### src/rtl/rx_fifo_param.sv
// Receive FIFO for the serial receive path: first-word-fall-through buffering of
// frame-done strobes with occupancy, threshold, sticky error and character-timeout status.
module rx_fifo_param #(
  parameter int unsigned DATA_W = 12,
  parameter int unsigned DEPTH  = 32,
  parameter int unsigned THRESH = 24,
  parameter int unsigned TO_CYC = 64
) (
  input  logic                       clk_i,
  input  logic                       rst_i,
  input  logic                       fifo_en_i,
  input  logic                       rx_en_i,
  input  logic                       wr_stb_i,
  input  logic [DATA_W-1:0]          wr_data_i,
  input  logic                       rd_stb_i,
  input  logic                       flush_i,
  input  logic                       err_clr_i,
  output logic [DATA_W-1:0]          rd_data_o,
  output logic                       data_avail_o,
  output logic                       empty_o,
  output logic                       full_o,
  output logic [$clog2(DEPTH):0]     level_o,
  output logic                       thresh_o,
  output logic                       timeout_o,
  output logic                       overflow_o,
  output logic                       underflow_o,
  output logic [$clog2(DEPTH)-1:0]   wr_ptr_o,
  output logic [$clog2(DEPTH)-1:0]   rd_ptr_o
);

  localparam int unsigned AW = $clog2(DEPTH);
  localparam int unsigned LW = AW + 1;
  localparam int unsigned TW = $clog2(TO_CYC + 1);

  logic [DATA_W-1:0] mem [DEPTH];
  logic [AW-1:0]     wr_ptr;
  logic [AW-1:0]     rd_ptr;
  logic [LW-1:0]     level;
  logic [TW-1:0]     to_cnt;
  logic              overflow;
  logic              underflow;

  logic push_req;
  logic pop_req;
  logic is_empty;
  logic is_full;
  logic pop_ok;
  logic push_ok;
  logic set_ovf;
  logic set_udf;
  logic mem_we;

  // Acceptance decode; flush overrides both ports and suppresses their errors.
  always_comb begin
    push_req = fifo_en_i & rx_en_i & wr_stb_i;
    pop_req  = fifo_en_i & rd_stb_i;
    is_empty = (level == '0);
    is_full  = (level == LW'(DEPTH));
    pop_ok   = pop_req & ~is_empty;
    push_ok  = push_req & (~is_full | pop_ok);
    set_ovf  = push_req & ~push_ok & ~flush_i;
    set_udf  = pop_req & is_empty & ~flush_i;
    mem_we   = push_ok & ~flush_i & ~rst_i;
  end

  // Storage array, intentionally not reset.
  always_ff @(posedge clk_i) begin
    if (mem_we) mem[wr_ptr] <= wr_data_i;
  end

  // Pointers, level, timeout counter and sticky errors.
  always_ff @(posedge clk_i) begin
    if (rst_i) begin
      wr_ptr    <= '0;
      rd_ptr    <= '0;
      level     <= '0;
      to_cnt    <= '0;
      overflow  <= 1'b0;
      underflow <= 1'b0;
    end else begin
      if (flush_i) begin
        wr_ptr <= '0;
        rd_ptr <= '0;
        level  <= '0;
      end else begin
        if (push_ok) wr_ptr <= wr_ptr + AW'(1);
        if (pop_ok)  rd_ptr <= rd_ptr + AW'(1);
        if (push_ok && !pop_ok)      level <= level + LW'(1);
        else if (pop_ok && !push_ok) level <= level - LW'(1);
      end

      if (flush_i || push_ok || pop_ok || is_empty) to_cnt <= '0;
      else if (to_cnt != TW'(TO_CYC))               to_cnt <= to_cnt + TW'(1);

      if (set_ovf)        overflow <= 1'b1;
      else if (err_clr_i) overflow <= 1'b0;

      if (set_udf)        underflow <= 1'b1;
      else if (err_clr_i) underflow <= 1'b0;
    end
  end

  // Status decoded from registered state only.
  always_comb begin
    rd_data_o    = is_empty ? '0 : mem[rd_ptr];
    empty_o      = is_empty;
    data_avail_o = ~is_empty;
    full_o       = is_full;
    level_o      = level;
    thresh_o     = (level >= LW'(THRESH));
    timeout_o    = (to_cnt == TW'(TO_CYC));
    overflow_o   = overflow;
    underflow_o  = underflow;
    wr_ptr_o     = wr_ptr;
    rd_ptr_o     = rd_ptr;
  end

endmodule

### config.mk
export PLATFORM = ihp-sg13g2
export DESIGN_NAME = rx_fifo_param
export DESIGN_NICKNAME = d
export VERILOG_FILES = /design/src/rtl/rx_fifo_param.sv
export SDC_FILE = /design/constraint.sdc
export NUM_CORES = 1
export LEC_CHECK = 0
export ABC_AREA = 1
export BUFFER_PORTS_ARGS = -buffer_cell sg13g2_buf_1
export CAP_MARGIN = 20
export CORE_MARGIN = 17
export CORE_UTILIZATION = 45
export CTS_CLUSTER_DIAMETER = 40
export DETAILED_ROUTE_END_ITERATION = 10
export HOLD_SLACK_MARGIN = 0.05
export PLACE_DENSITY = 0.65
export SETUP_SLACK_MARGIN = 0.2
export SLEW_MARGIN = 5
export SYNTH_ARGS = -nofsm -noshare
export SYNTH_HDL_FRONTEND = slang
export SYNTH_SLANG_ARGS = --single-unit
export TNS_END_PERCENT = 30
### constraint.sdc
create_clock -name clk_i -period 1.3 [get_ports clk_i]
set_input_delay 0.195 -clock clk_i [delete_from_list [all_inputs] [get_ports clk_i]]
set_output_delay 0.195 -clock clk_i [all_outputs]
set_load 0.02 [all_outputs]
# Word level (Yosys, flattened, before mapping)
# Memories as Yosys holds them, arrays and structs flattened. A register that Yosys moved wholly into a read port is not among the register bits.
# Index checks and enable logic that the tools add are counted.
[op_classes]
n_eq_ne = 3
add_sub_neg = 5
bitwise = 17
magnitude_cmp = 1
n_mux = 10
reduce_logical = 13
[ops]
columns = ["op", "count"]
rows = [
  ["$mux W12", 1],
  ["$mux W6", 2],
  ["$and A1 B1 Y1", 11],
  ["$add A5 B1 Y5 const B", 2],
  ["$mux W5", 2],
  ["$add A7 B1 Y7 const B", 1],
  ["$eq A7 B7 Y1 const B", 1],
  ["$ne A7 B7 Y1 const B", 1],
  ["$add A6 B1 Y6 const B", 1],
  ["$eq A6 B6 Y1 const B", 1],
  ["$ge A6 B5 Y1 const B", 1],
  ["$logic_not A6 Y1", 1],
  ["$reduce_bool A2 Y1", 3],
  ["$sub A6 B1 Y6 const B", 1],
  ["$mux W1", 5],
  ["$not A1 Y1", 5],
  ["$reduce_or A2 Y1", 2],
  ["$logic_or A1 B1 Y1", 3],
  ["$logic_and A1 B1 Y1", 2],
  ["$logic_not A1 Y1", 2],
  ["$or A1 B1 Y1", 1],
]
[word_totals]
ramBits = 384
word_cells = 56
regBits = 25
memories = 1
in_bits = 20
output_inout_bits = 35
[mem_list]
columns = ["memory", "words", "width", "read_ports", "rd_clocked_by_memory_dff", "write_ports", "line_no", "source"]
rows = [
  ["mem", 32, 12, 1, 1, 1, "35", "logic [DATA_W-1:0] mem [DEPTH];"],
]

# Depth between registers and ports, before layout
# Gate-level depths: netlist (run 1).
[logic_depth]
ltp_word = 9
depth_mapped = 16
mapped_depth_nobuf = 14

# Least setup slack after synthesis (run 1)
# Ideal clock, no wire load.
[synth_path]
path_kind = "register to register"
from = "register level[0] (netlist: level_o[0])"
to = "memory mem[15][6]"
path_buffers = 5
path_stages_with_launch = 17
slack_ps = -109
t_required_ps = 1174
period_less_slack_ps = 1409
arrival_ps = 1283
path_cell_list = "dfrbpq_1 buf_8 nor2_2 nand2_1 nor3_2 nor2b_1 buf_8 inv_2 nor2_2 inv_2 nor2_1 buf_8 nand2_1 buf_8 buf_8 nand2_1 o21ai_1"
[synth_between]
elab_chain_cells = 9
word_cells_on_any_way = 11
cone_classes = "1 x eq/ne; 2 x mux; 7 x bitwise; 1 x reduce/logical"
[synth_rtl]
columns = ["element", "line_no", "source"]
rows = [
  ["start: declaration", "38", "logic [LW-1:0] level;"],
  ["start signal: assignment", "88", "if (push_ok && !pop_ok) level <= level + LW'(1);"],
  ["start signal: assignment", "89", "else if (pop_ok && !push_ok) level <= level - LW'(1);"],
  ["$logic_not A6 Y1", "57", "is_empty = (level == '0);"],
  ["$not A1 Y1", "59", "pop_ok = pop_req & ~is_empty;"],
  ["$and A1 B1 Y1", "59", ""],
  ["$or A1 B1 Y1 *", "60", "push_ok = push_req & (~is_full | pop_ok);"],
  ["$and A1 B1 Y1 *", "60", ""],
  ["$and A1 B1 Y1 * (2 in a row)", "63", "mem_we = push_ok & ~flush_i & ~rst_i;"],
  ["$mux W1 *", "68", "if (mem_we) mem[wr_ptr] <= wr_data_i;"],
  ["$mux W1 (implied by the code) *", "68", ""],
  ["end: declaration", "35", ""],
]
# Every way passes the cells marked *; elsewhere a longest branch is shown, timed or not.

==> impl_table.tex, run 1 <==
\begin{tabular}{lr}
\hline
Metric & Value \\
\hline
\multicolumn{2}{l}{\textbf{Drt}} \\
\quad Routed wire length & 85300 um \\
\quad Detailed Route Iter0 Violations & 1097 \\
\quad Routed wire length per instance & 25.9 um \\
\quad Via count of the routed design & 18700 \\
\quad Routed via count divided by cell count & 5.66 \\
\quad Count of nets left with antenna violations after detail routing & 0 \\
\quad First-pass iteration count of the detailed router & 5 \\
\quad Final routed DRC violation total & 0 \\
\multicolumn{2}{l}{\textbf{Floorplan}} \\
\quad Die Width & 324 um \\
\quad Core Region & 83200 um2 \\
\quad Boundary pin count & 55 \\
\quad Initial core utilization & 0.455 \\
\quad Die height & 324 um \\
\quad Die outline area & 105000 um2 \\
\quad Number of placement rows & 76 \\
\quad Count of inserted tapcells & 0 \\
\multicolumn{2}{l}{\textbf{Global route}} \\
\quad Global routing Metal2 resource utilization & 0.258 \\
\quad Remaining global-route overflow & 0 \\
\quad Maximum number of pins on one net before global-route repair & 17 \\
\quad Number of antenna violations at the first check in global routing & 0 \\
\quad Global-route wire length before repair & 129000 um \\
\quad Global routing usage on Metal4 & 0.00175 \\
\quad Layer carrying the most global-route usage & Metal2 \\
\quad GRT Overall Usage & 0.105 \\
\quad Vias in the first global route & 18500 \\
\quad Metal3 Resource Use GR & 0.169 \\
\multicolumn{2}{l}{\textbf{Timing}} \\
\quad Final clock period utilization by the worst path & 1.50 \\
\quad Final-report setup violation count & 182 \\
\quad Maximum clock frequency & 513 MHz \\
\quad Worst-case setup margin in the final layout & -0.650 ns \\
\quad Total count of hold-check failures in the final report & 0 \\
\quad Sum Neg Setup Slack & -10.17 ns \\
\quad Max-fanout violation count & 1 \\
\quad Remaining max-slew budget at the tightest pin & 0.819 \\
\quad Final critical path time including I/O delays and setup & 1.95 ns \\
\quad Maximum clock skew at final layout & 0.0148 ns \\
\quad Count of pins over their slew limit & 0 \\
\quad Unrepaired setup endpoints after global routing & true \\
\quad Slew at the pin closest to its max-slew limit & 0.454 ns \\
\multicolumn{2}{l}{\textbf{Power and ir drop}} \\
\quad Clock share of power & 0.512 \\
\quad Net switching share of the total power & 0.162 \\
\quad Power density over the cells & 735 nW/um2 \\
\quad Net Sw Power & 6240 uW \\
\quad Internal power consumption & 32200 uW \\
\quad Leak Pwr & 2.37 uW \\
\quad Fraction of power consumed by combinational cells & 0.034 \\
\quad Maximum resistive drop on vdd & 19800 uV \\
\quad Total power draw & 38400 uW \\
\quad Proportion of power drawn by flip-flops and latches & 0.455 \\
\multicolumn{2}{l}{\textbf{Setup path}} \\
\quad Startpoint types & flip-flop \\
\quad Critical path cell sequence & buf\_8, buf\_16, a21o\_1, a21oi\_2, o21ai\_1, and2\_1, a22oi\_1, buf\_4, a221oi\_1, buf\_2 \\
\quad Arrival time of data at the critical path endpoint & 1.76 ns \\
\quad Largest stage delay on the critical path & 0.23 ns \\
\quad Setup slack on the worst flop-to-flop path & -0.10 ns \\
\quad Reg2reg path depth & 13 \\
\quad Data required time of the worst path & 1.11 ns \\
\quad Type of the worst setup path & reg -> out \\
\quad End point of the critical path & rd\_data\_o[5] \\
\quad Critical register-to-register path endpoint & level\_o[5]\$\_SDFFE\_PP0P\_ \\
\quad Cell type of the slowest stage on the worst timing path & sg13g2\_dfrbpq\_2 \\
\quad Highest net fanout along the worst path & 8 \\
\quad Origin of the critical flop-to-flop path & level\_o[0]\$\_SDFFE\_PP0P\_ \\
\quad Worst setup EP type & output port \\
\multicolumn{2}{l}{\textbf{Job}} \\
\quad Max-cap viol count & 0 \\
\multicolumn{2}{l}{\textbf{Synth}} \\
\quad Top post-synthesis cells by count & sg13g2\_o21ai\_1, sg13g2\_nand2\_1, sg13g2\_dfrbpq\_1, sg13g2\_a21oi\_1, sg13g2\_inv\_1 \\
\quad Post-synthesis instance area & 37800 um2 \\
\quad Register bit total from synthesis & 414 \\
\quad Proportion of synthesized chip area in sequential cells & 0.536 \\
\quad Post-synthesis instance total & 2331 \\
\quad Largest area contributor in the netlist & sg13g2\_dfrbpq\_1 \\
\quad Share of the synthesized area in the top cell type & 0.536 \\
\quad Mean area per synthesized cell & 16.2 um2 \\
\quad Post-synthesis cell type count & 31 \\
\quad Warning count from the yosys run & 1 \\
\quad Dominant cell by count in the synthesized netlist & sg13g2\_o21ai\_1 \\
\quad Top post-synthesis cells by area & sg13g2\_dfrbpq\_1, sg13g2\_o21ai\_1, sg13g2\_nand2\_1 \\
\quad Primary FF master, synth & sg13g2\_dfrbpq\_1 \\
\multicolumn{2}{l}{\textbf{Cells and area}} \\
\quad Number of cells in the finished layout apart from fillers & 3295 \\
\quad Synthesis-to-finish area growth & 38.3\% \\
\quad Post-layout net count & 3242 \\
\quad Fraction of final layout cells sized beyond drive strength 1 & 0.215 \\
\quad Ant. Diodes & 0 \\
\multicolumn{2}{l}{\textbf{CTS}} \\
\quad CTS tree & done \\
\quad Clock input transition at the sequential cells of the worst setup and hold paths & 0.02 ns \\
\quad Total number of clock tree sinks & 414 \\
\quad Maximum number of buffers from clock root to sink & 3 \\
\quad Root Buffer Master & sg13g2\_buf\_16 \\
\quad Total CTS buffers & 107 \\
\quad Later-pin clock latency in the skew report & 0.34 ns \\
\quad Maximum level of the CTS H-tree & 4 \\
\multicolumn{2}{l}{\textbf{Outcome}} \\
\quad Status & finished with violations \\
\quad Violations in the final reports & fanout limit, setup timing \\
\multicolumn{2}{l}{\textbf{Min path}} \\
\quad Hold/Removal Path Class & in -> reg \\
\multicolumn{2}{l}{\textbf{Placement}} \\
\quad HPWL after DPL & 61600 um \\
\quad Gp weighted congestion & 0.504 \\
\quad Total instance count after detailed placement & 3038 \\
\quad Number of buffer cells added on primary ports & 54 \\
\hline
\end{tabular}
-- cells by family (layout without fill, tap and decap cells) --
family	count (synthesis)	count (layout)	share of synthesized area
AOI/OAI and AO/OA	779	779	0.192
xor gates and xnor gates	4	4	0.00154
buffers and inverters	381	932	0.107
DFF	414	414	0.536
other	1	414	0.000192
and+or+nand+nor	752	752	0.162
-- how the worst min path moves through the flow --
stage                           start                 endpoint  slack, ns  cells after the start
4_1_cts                         rst_i  overflow_o$_SDFFE_PP0P_       0.07                      3
6_report                        rst_i  overflow_o$_SDFFE_PP0P_       0.13                      3
3_3_place_gp   to_cnt[0]$_SDFFE_PP0P_   to_cnt[0]$_SDFFE_PP0P_       0.27                      1
3_5_place_dp   to_cnt[0]$_SDFFE_PP0P_   to_cnt[0]$_SDFFE_PP0P_       0.27                      1
2_1_floorplan                   rst_i  overflow_o$_SDFFE_PP0P_       0.25                      1
5_1_grt                         rst_i  overflow_o$_SDFFE_PP0P_       0.11                      3
-- sequential cells by signal, indices dropped and copies added, names as in the netlist, named ones only --
name         flops
underflow_o      1
mem            384
to_cnt           7
level_o          6
wr_ptr_o         5
rd_ptr_o         5
overflow_o       1
-- final cells by class --
cell class | count | area (um2)
fillers | 4088 | 30900
flip-flops and latches | 414 | 20300
multi-input cells | 1535 | 14000
repair buffers | 599 | 7990
clock buffers | 137 | 5760
tie cells | 414 | 3000
inverters | 151 | 885
clock inverters | 45 | 330
-- timing repair --
item                                    in CTS  in global routing
gates resized for setup                    163                 75
hold buffers                                 2                  0
setup buffers                               48                 25
pin swaps                                   60                 36
cloned                                       0                  0
endpoints found under the setup margin     427                428
hold endpoints to repair                     2                  0
-- placed cells by master, fill, tap and decap left out, types with 4 or more instances in the layout --
cell type | Yosys | layout
sg13g2_buf_16 | 1 | 124
sg13g2_o21ai_1 | 536 | 536
sg13g2_dfrbpq_2 | 0 | 8
sg13g2_a21o_1 | 41 | 41
sg13g2_nand2_1 | 441 | 367
sg13g2_a221oi_1 | 6 | 6
sg13g2_and2_1 | 10 | 7
sg13g2_inv_1 | 140 | 150
sg13g2_a21oi_1 | 184 | 170
sg13g2_nand2b_1 | 74 | 73
sg13g2_buf_8 | 72 | 180
sg13g2_a21oi_2 | 1 | 15
sg13g2_and3_1 | 4 | 4
sg13g2_nor3_2 | 12 | 28
sg13g2_buf_4 | 34 | 71
sg13g2_buf_2 | 39 | 112
sg13g2_nor3_1 | 25 | 9
sg13g2_a22oi_1 | 11 | 11
sg13g2_nand2_2 | 29 | 103
sg13g2_dfrbpq_1 | 414 | 406
sg13g2_buf_1 | 84 | 247
sg13g2_tiehi | 1 | 414
sg13g2_nor2_2 | 3 | 14
sg13g2_inv_4 | 0 | 12
sg13g2_nor2_1 | 27 | 16
sg13g2_nand3_1 | 121 | 121
sg13g2_inv_2 | 11 | 32
-- metrics by stage --
stage          setup slack [ns]   util  hold WS, ns  cell area [um2]
6_report                 -0.650  0.629        0.128            52300
5_1_grt                  -0.760  0.629        0.107            52300
4_1_cts                  -0.663  0.619       0.0686            51500
3_5_place_dp             -0.487  0.526        0.271            43800
3_3_place_gp             -0.489  0.526        0.265            43800
2_1_floorplan           -0.0391      -        0.248            41400
-- critical path: cells and delay by family, from the launching register on --
kind	cells	cell delay (ns)
AOI/OAI and AO/OA	5	0.60
and+or+nand+nor	1	0.15
buffers and inverters	4	0.45
DFF	1	0.23
-- routing by layer --
layer | up-vias | wire (um)
Metal5 | - | 79
Metal2 | 8586 | 44900
Metal1 | 9547 | -
Metal3 | 521 | 37000
Metal4 | 6 | 3410
-- power groups by stage --
stage / Sequential, uW / Combinational, uW / Clock (uW)
2_1_floorplan: 17600 / 612 / 0
3_3_place_gp: 17600 / 1080 / 0
3_5_place_dp: 17600 / 1090 / 0
4_1_cts: 17500 / 1230 / 19700
5_1_grt: 17500 / 1420 / 20300
6_report: 17500 / 1290 / 19700
Power figures use the tool's default switching activity.
==> run 2: changes to the inputs <==
- ABC_AREA: 1 -> default
- PLACE_DENSITY: 0.65 -> default
- clock period: 1.3 -> 2.05 ns (I/O delays scaled with it)
==> impl_table.tex, run 2 <==
\begin{tabular}{lr}
\hline
Metric & Value \\
\hline
\multicolumn{2}{l}{\textbf{Floorplan}} \\
\quad Count of inserted tapcells & 0 (unchanged) \\
\quad Number of placement rows & 74 (-2.6\%) \\
\quad Boundary pin count & 55 (unchanged) \\
\quad Initial core utilization & 0.454 (about the same) \\
\quad Core Region & 78800 um2 (-5.2\%) \\
\quad Die outline area & 99900 um2 (-4.7\%) \\
\quad Die height & 316 um (-2.4\%) \\
\quad Die Width & 316 um (-2.4\%) \\
\multicolumn{2}{l}{\textbf{Placement}} \\
\quad Worst setup timing slack at the placement stage & 0.0980 ns (+0.585 ns) \\
\quad Total instance count after detailed placement & 1855 (-39\%) \\
\quad HPWL after DPL & 49300 um (-20\%) \\
\quad Gp weighted congestion & 0.493 (-2.3\%) \\
\quad Number of buffer cells added on primary ports & 54 (unchanged) \\
\multicolumn{2}{l}{\textbf{CTS}} \\
\quad Later-pin clock latency in the skew report & 0.33 ns (about the same) \\
\quad Clock input transition at the sequential cells of the worst setup and hold paths & 0.02 ns (about the same) \\
\quad Total number of clock tree sinks & 414 (unchanged) \\
\quad Root Buffer Master & sg13g2\_buf\_16 \\
\quad Total CTS buffers & 111 (+3.7\%) \\
\quad Maximum number of buffers from clock root to sink & 3 (unchanged) \\
\quad Maximum level of the CTS H-tree & 4 (unchanged) \\
\quad CTS tree & done \\
\multicolumn{2}{l}{\textbf{Synth}} \\
\quad Register bit total from synthesis & 414 (unchanged) \\
\quad Share of the synthesized area in the top cell type & 0.566 (+0.0300) \\
\quad Warning count from the yosys run & 1 (unchanged) \\
\quad Largest area contributor in the netlist & sg13g2\_dfrbpq\_1 \\
\quad Mean area per synthesized cell & 26.0 um2 (+61\%) \\
\quad Top post-synthesis cells by count & sg13g2\_dfrbpq\_1, sg13g2\_mux2\_1, sg13g2\_mux4\_1, sg13g2\_buf\_1, sg13g2\_nor2\_1 \\
\quad Top post-synthesis cells by area & sg13g2\_dfrbpq\_1, sg13g2\_mux2\_1, sg13g2\_mux4\_1 \\
\quad Primary FF master, synth & sg13g2\_dfrbpq\_1 \\
\quad Post-synthesis instance area & 35800 um2 (-5.3\%) \\
\quad Dominant cell by count in the synthesized netlist & sg13g2\_dfrbpq\_1 \\
\quad Post-synthesis instance total & 1375 (-41\%) \\
\quad Proportion of synthesized chip area in sequential cells & 0.566 (+0.0300) \\
\quad Post-synthesis cell type count & 35 (+13\%) \\
\multicolumn{2}{l}{\textbf{Setup path}} \\
\quad Arrival time of data at the critical path endpoint & 1.63 ns (-0.13 ns) \\
\quad Largest stage delay on the critical path & 0.22 ns (about the same) \\
\quad Critical path cell sequence & buf\_8, buf\_4, buf\_4, mux4\_1, mux4\_1, mux2\_1, and2\_2, buf\_8 \\
\quad Cell type of the slowest stage on the worst timing path & sg13g2\_dfrbpq\_2 \\
\quad Setup slack on the worst flop-to-flop path & 0.33 ns (+0.43 ns) \\
\quad Origin of the critical flop-to-flop path & level\_o[2]\$\_SDFFE\_PP0P\_ \\
\quad Startpoint types & flip-flop \\
\quad Reg2reg path depth & 8 (-5) \\
\quad Data required time of the worst path & 1.74 ns (+0.63 ns) \\
\quad Worst setup EP type & output port \\
\quad Type of the worst setup path & reg -> out \\
\quad Highest net fanout along the worst path & 6 (-2) \\
\quad Critical register-to-register path endpoint & mem[21][8]\$\_DFFE\_PP\_ \\
\multicolumn{2}{l}{\textbf{Timing}} \\
\quad Final-report setup violation count & 0 (-100\%) \\
\quad Worst-case setup margin in the final layout & 0.111 ns (+0.762 ns) \\
\quad Sum Neg Setup Slack & 0 ns (+10.17 ns) \\
\quad Final worst hold slack & 0.156 ns (+0.0277 ns) \\
\quad Final critical path time including I/O delays and setup & 1.94 ns \\
\quad Total count of hold-check failures in the final report & 0 (unchanged) \\
\quad Final clock period utilization by the worst path & 0.946 \\
\quad Slew at the pin closest to its max-slew limit & 0.347 ns (-0.107 ns) \\
\quad Unrepaired setup endpoints after global routing & true \\
\quad Remaining max-slew budget at the tightest pin & 0.862 (+0.0428) \\
\quad Maximum clock frequency & 516 MHz \\
\quad Count of pins over their slew limit & 0 (unchanged) \\
\quad Maximum clock skew at final layout & 0.00802 ns (-0.00682 ns) \\
\quad Max-fanout violation count & 1 (unchanged) \\
\multicolumn{2}{l}{\textbf{Cells and area}} \\
\quad Final core occ & 0.595 (-0.0340) \\
\quad Fraction of final layout cells sized beyond drive strength 1 & 0.166 (-0.0494) \\
\quad Largest Register & mem \\
\quad Synthesis-to-finish area growth & 30.9\% \\
\quad Ant. Diodes & 0 (unchanged) \\
\quad Largest register FFs & 384 (unchanged) \\
\quad Leading cell types in the layout, fill and taps excluded & sg13g2\_tiehi, sg13g2\_dfrbpq\_1, sg13g2\_mux2\_1 \\
\quad Filler Cell Count & 3727 (-8.8\%) \\
\quad Most common library cell in the layout ignoring fill and taps & sg13g2\_tiehi \\
\quad Post-layout net count & 2021 (-38\%) \\
\quad Number of cells in the finished layout apart from fillers & 2075 (-37\%) \\
\multicolumn{2}{l}{\textbf{Drt}} \\
\quad Final routed DRC violation total & 0 (unchanged) \\
\quad First-pass iteration count of the detailed router & 4 (-1) \\
\quad Via count of the routed design & 11900 (-36\%) \\
\quad Routed wire length & 66800 um (-22\%) \\
\quad Count of nets left with antenna violations after detail routing & 0 (unchanged) \\
\quad Detailed Route Iter0 Violations & 478 (-56\%) \\
\quad Routed wire length per instance & 32.2 um (+24\%) \\
\quad Routed via count divided by cell count & 5.73 (+1.3\%) \\
\multicolumn{2}{l}{\textbf{Min path}} \\
\quad Count of cells along the worst hold path & 2 (-1) \\
\quad Hold/Removal Path Class & in -> reg \\
\quad Startpoint of the most critical hold path & rst\_i \\
\quad Destination of the worst hold path & overflow\_o\$\_SDFFE\_PP0P\_ \\
\multicolumn{2}{l}{\textbf{Job}} \\
\quad Max-cap viol count & 0 (unchanged) \\
\multicolumn{2}{l}{\textbf{Global route}} \\
\quad GRT Overall Usage & 0.0879 (-0.0170) \\
\quad Global routing Metal2 resource utilization & 0.209 (-0.0491) \\
\quad Maximum number of pins on one net before global-route repair & 17 (unchanged) \\
\quad Global-route wire length before repair & 101000 um (-22\%) \\
\quad Layer carrying the most global-route usage & Metal2 \\
\quad Remaining global-route overflow & 0 (unchanged) \\
\quad Metal3 Resource Use GR & 0.148 (-0.0204) \\
\quad Global routing usage on Metal4 & 0.000213 (-0.00153) \\
\quad Vias in the first global route & 13300 (-28\%) \\
\quad Number of antenna violations at the first check in global routing & 0 (unchanged) \\
\multicolumn{2}{l}{\textbf{Power and ir drop}} \\
\quad Maximum resistive drop on vdd & 10500 uV (-47\%) \\
\quad Leak Pwr & 2.40 uW (+1.4\%) \\
\quad Power density over the cells & 525 nW/um2 (-29\%) \\
\multicolumn{2}{l}{\textbf{Outcome}} \\
\quad Violations in the final reports & fanout limit \\
\quad Status & finished with violations \\
\hline
\end{tabular}
==> run 2: cell families (layout without fill, tap and decap cells) <==
| logic type | Yosys count | in the layout | share of synthesized area |
|---|---|---|---|
| AOI/OAI and AO/OA | 58 | 58 | 0.0157 |
| muxes | 492 | 492 | 0.303 |
| DFF | 414 | 414 | 0.566 |
| buffers and inverters | 171 | 458 | 0.0497 |
| other | 1 | 414 | 0.000203 |
| xor gates and xnor gates | 15 | 15 | 0.00608 |
| and+or+nand+nor | 224 | 224 | 0.0585 |
==> run 2: critical path: cells and delay by family (launching register included) <==
kind / cells / cell delay [ns]
multiplexers: 3 / 0.48
AND/OR/NAND/NOR: 1 / 0.13
flip-flops: 1 / 0.22
buffers and inverters: 4 / 0.47
==> run 2: report_power, final <==
| group | switching, uW | internal [uW] | total, uW |
|---|---|---|---|
| clock network | 3480 | 9510 | 13000 |
| registers | 31.4 | 11100 | 11100 |
| logic | 321 | 178 | 500 |
| total | 3840 | 20700 | 24600 |
==> run 2: layout make-up <==
cell class,instances,area (um2),share of cell area
Sequential cell,414,20300,0.433
Multi-Input combinational cell,789,13900,0.296
Clock buffer,142,6050,0.129
Timing Repair Buffer,261,3260,0.0695
Tie cell,414,3000,0.0641
Clock inverter,45,339,0.00724
Inverter,10,56.2,0.00120
==> run 2: stage by stage <==
stage / power [uW] / instance area (um2)
global placement: 11600 / 39300
floorplan: 11500 / 38800
finish: 24600 / 46900
global route: 25100 / 46900
detailed placement: 11600 / 39300
CTS: 24600 / 46300
==> run 2: how the worst max path moves through the flow <==
stage	from	end	slack (ns)	depth (start not counted)
finish	flip-flop	rd_data_o[9]	0.11	8
global route	flip-flop	rd_data_o[5]	-0.03	8
CTS	flip-flop	rd_data_o[4]	0.04	9
detailed placement	flip-flop	rd_data_o[6]	0.1	9
global placement	flip-flop	rd_data_o[4]	0.07	9
floorplan	flip-flop	rd_data_o[4]	0.41	8
==> run 2: repair_timing <==
item | in CTS | in global routing
hold endpoints to repair | 0 | 0
pin swaps | 16 | 21
hold buffers | 0 | 0
setup buffers | 12 | 21
gates resized for setup | 87 | 45
endpoints found under the setup margin | 13 | 113
==> run 2: metal layers <==
metal / routed length, um / vias up
Metal5: 6 / -
Metal4: 705 / 2
Metal3: 30700 / 129
Metal2: 35400 / 5472
Metal1: - / 6297
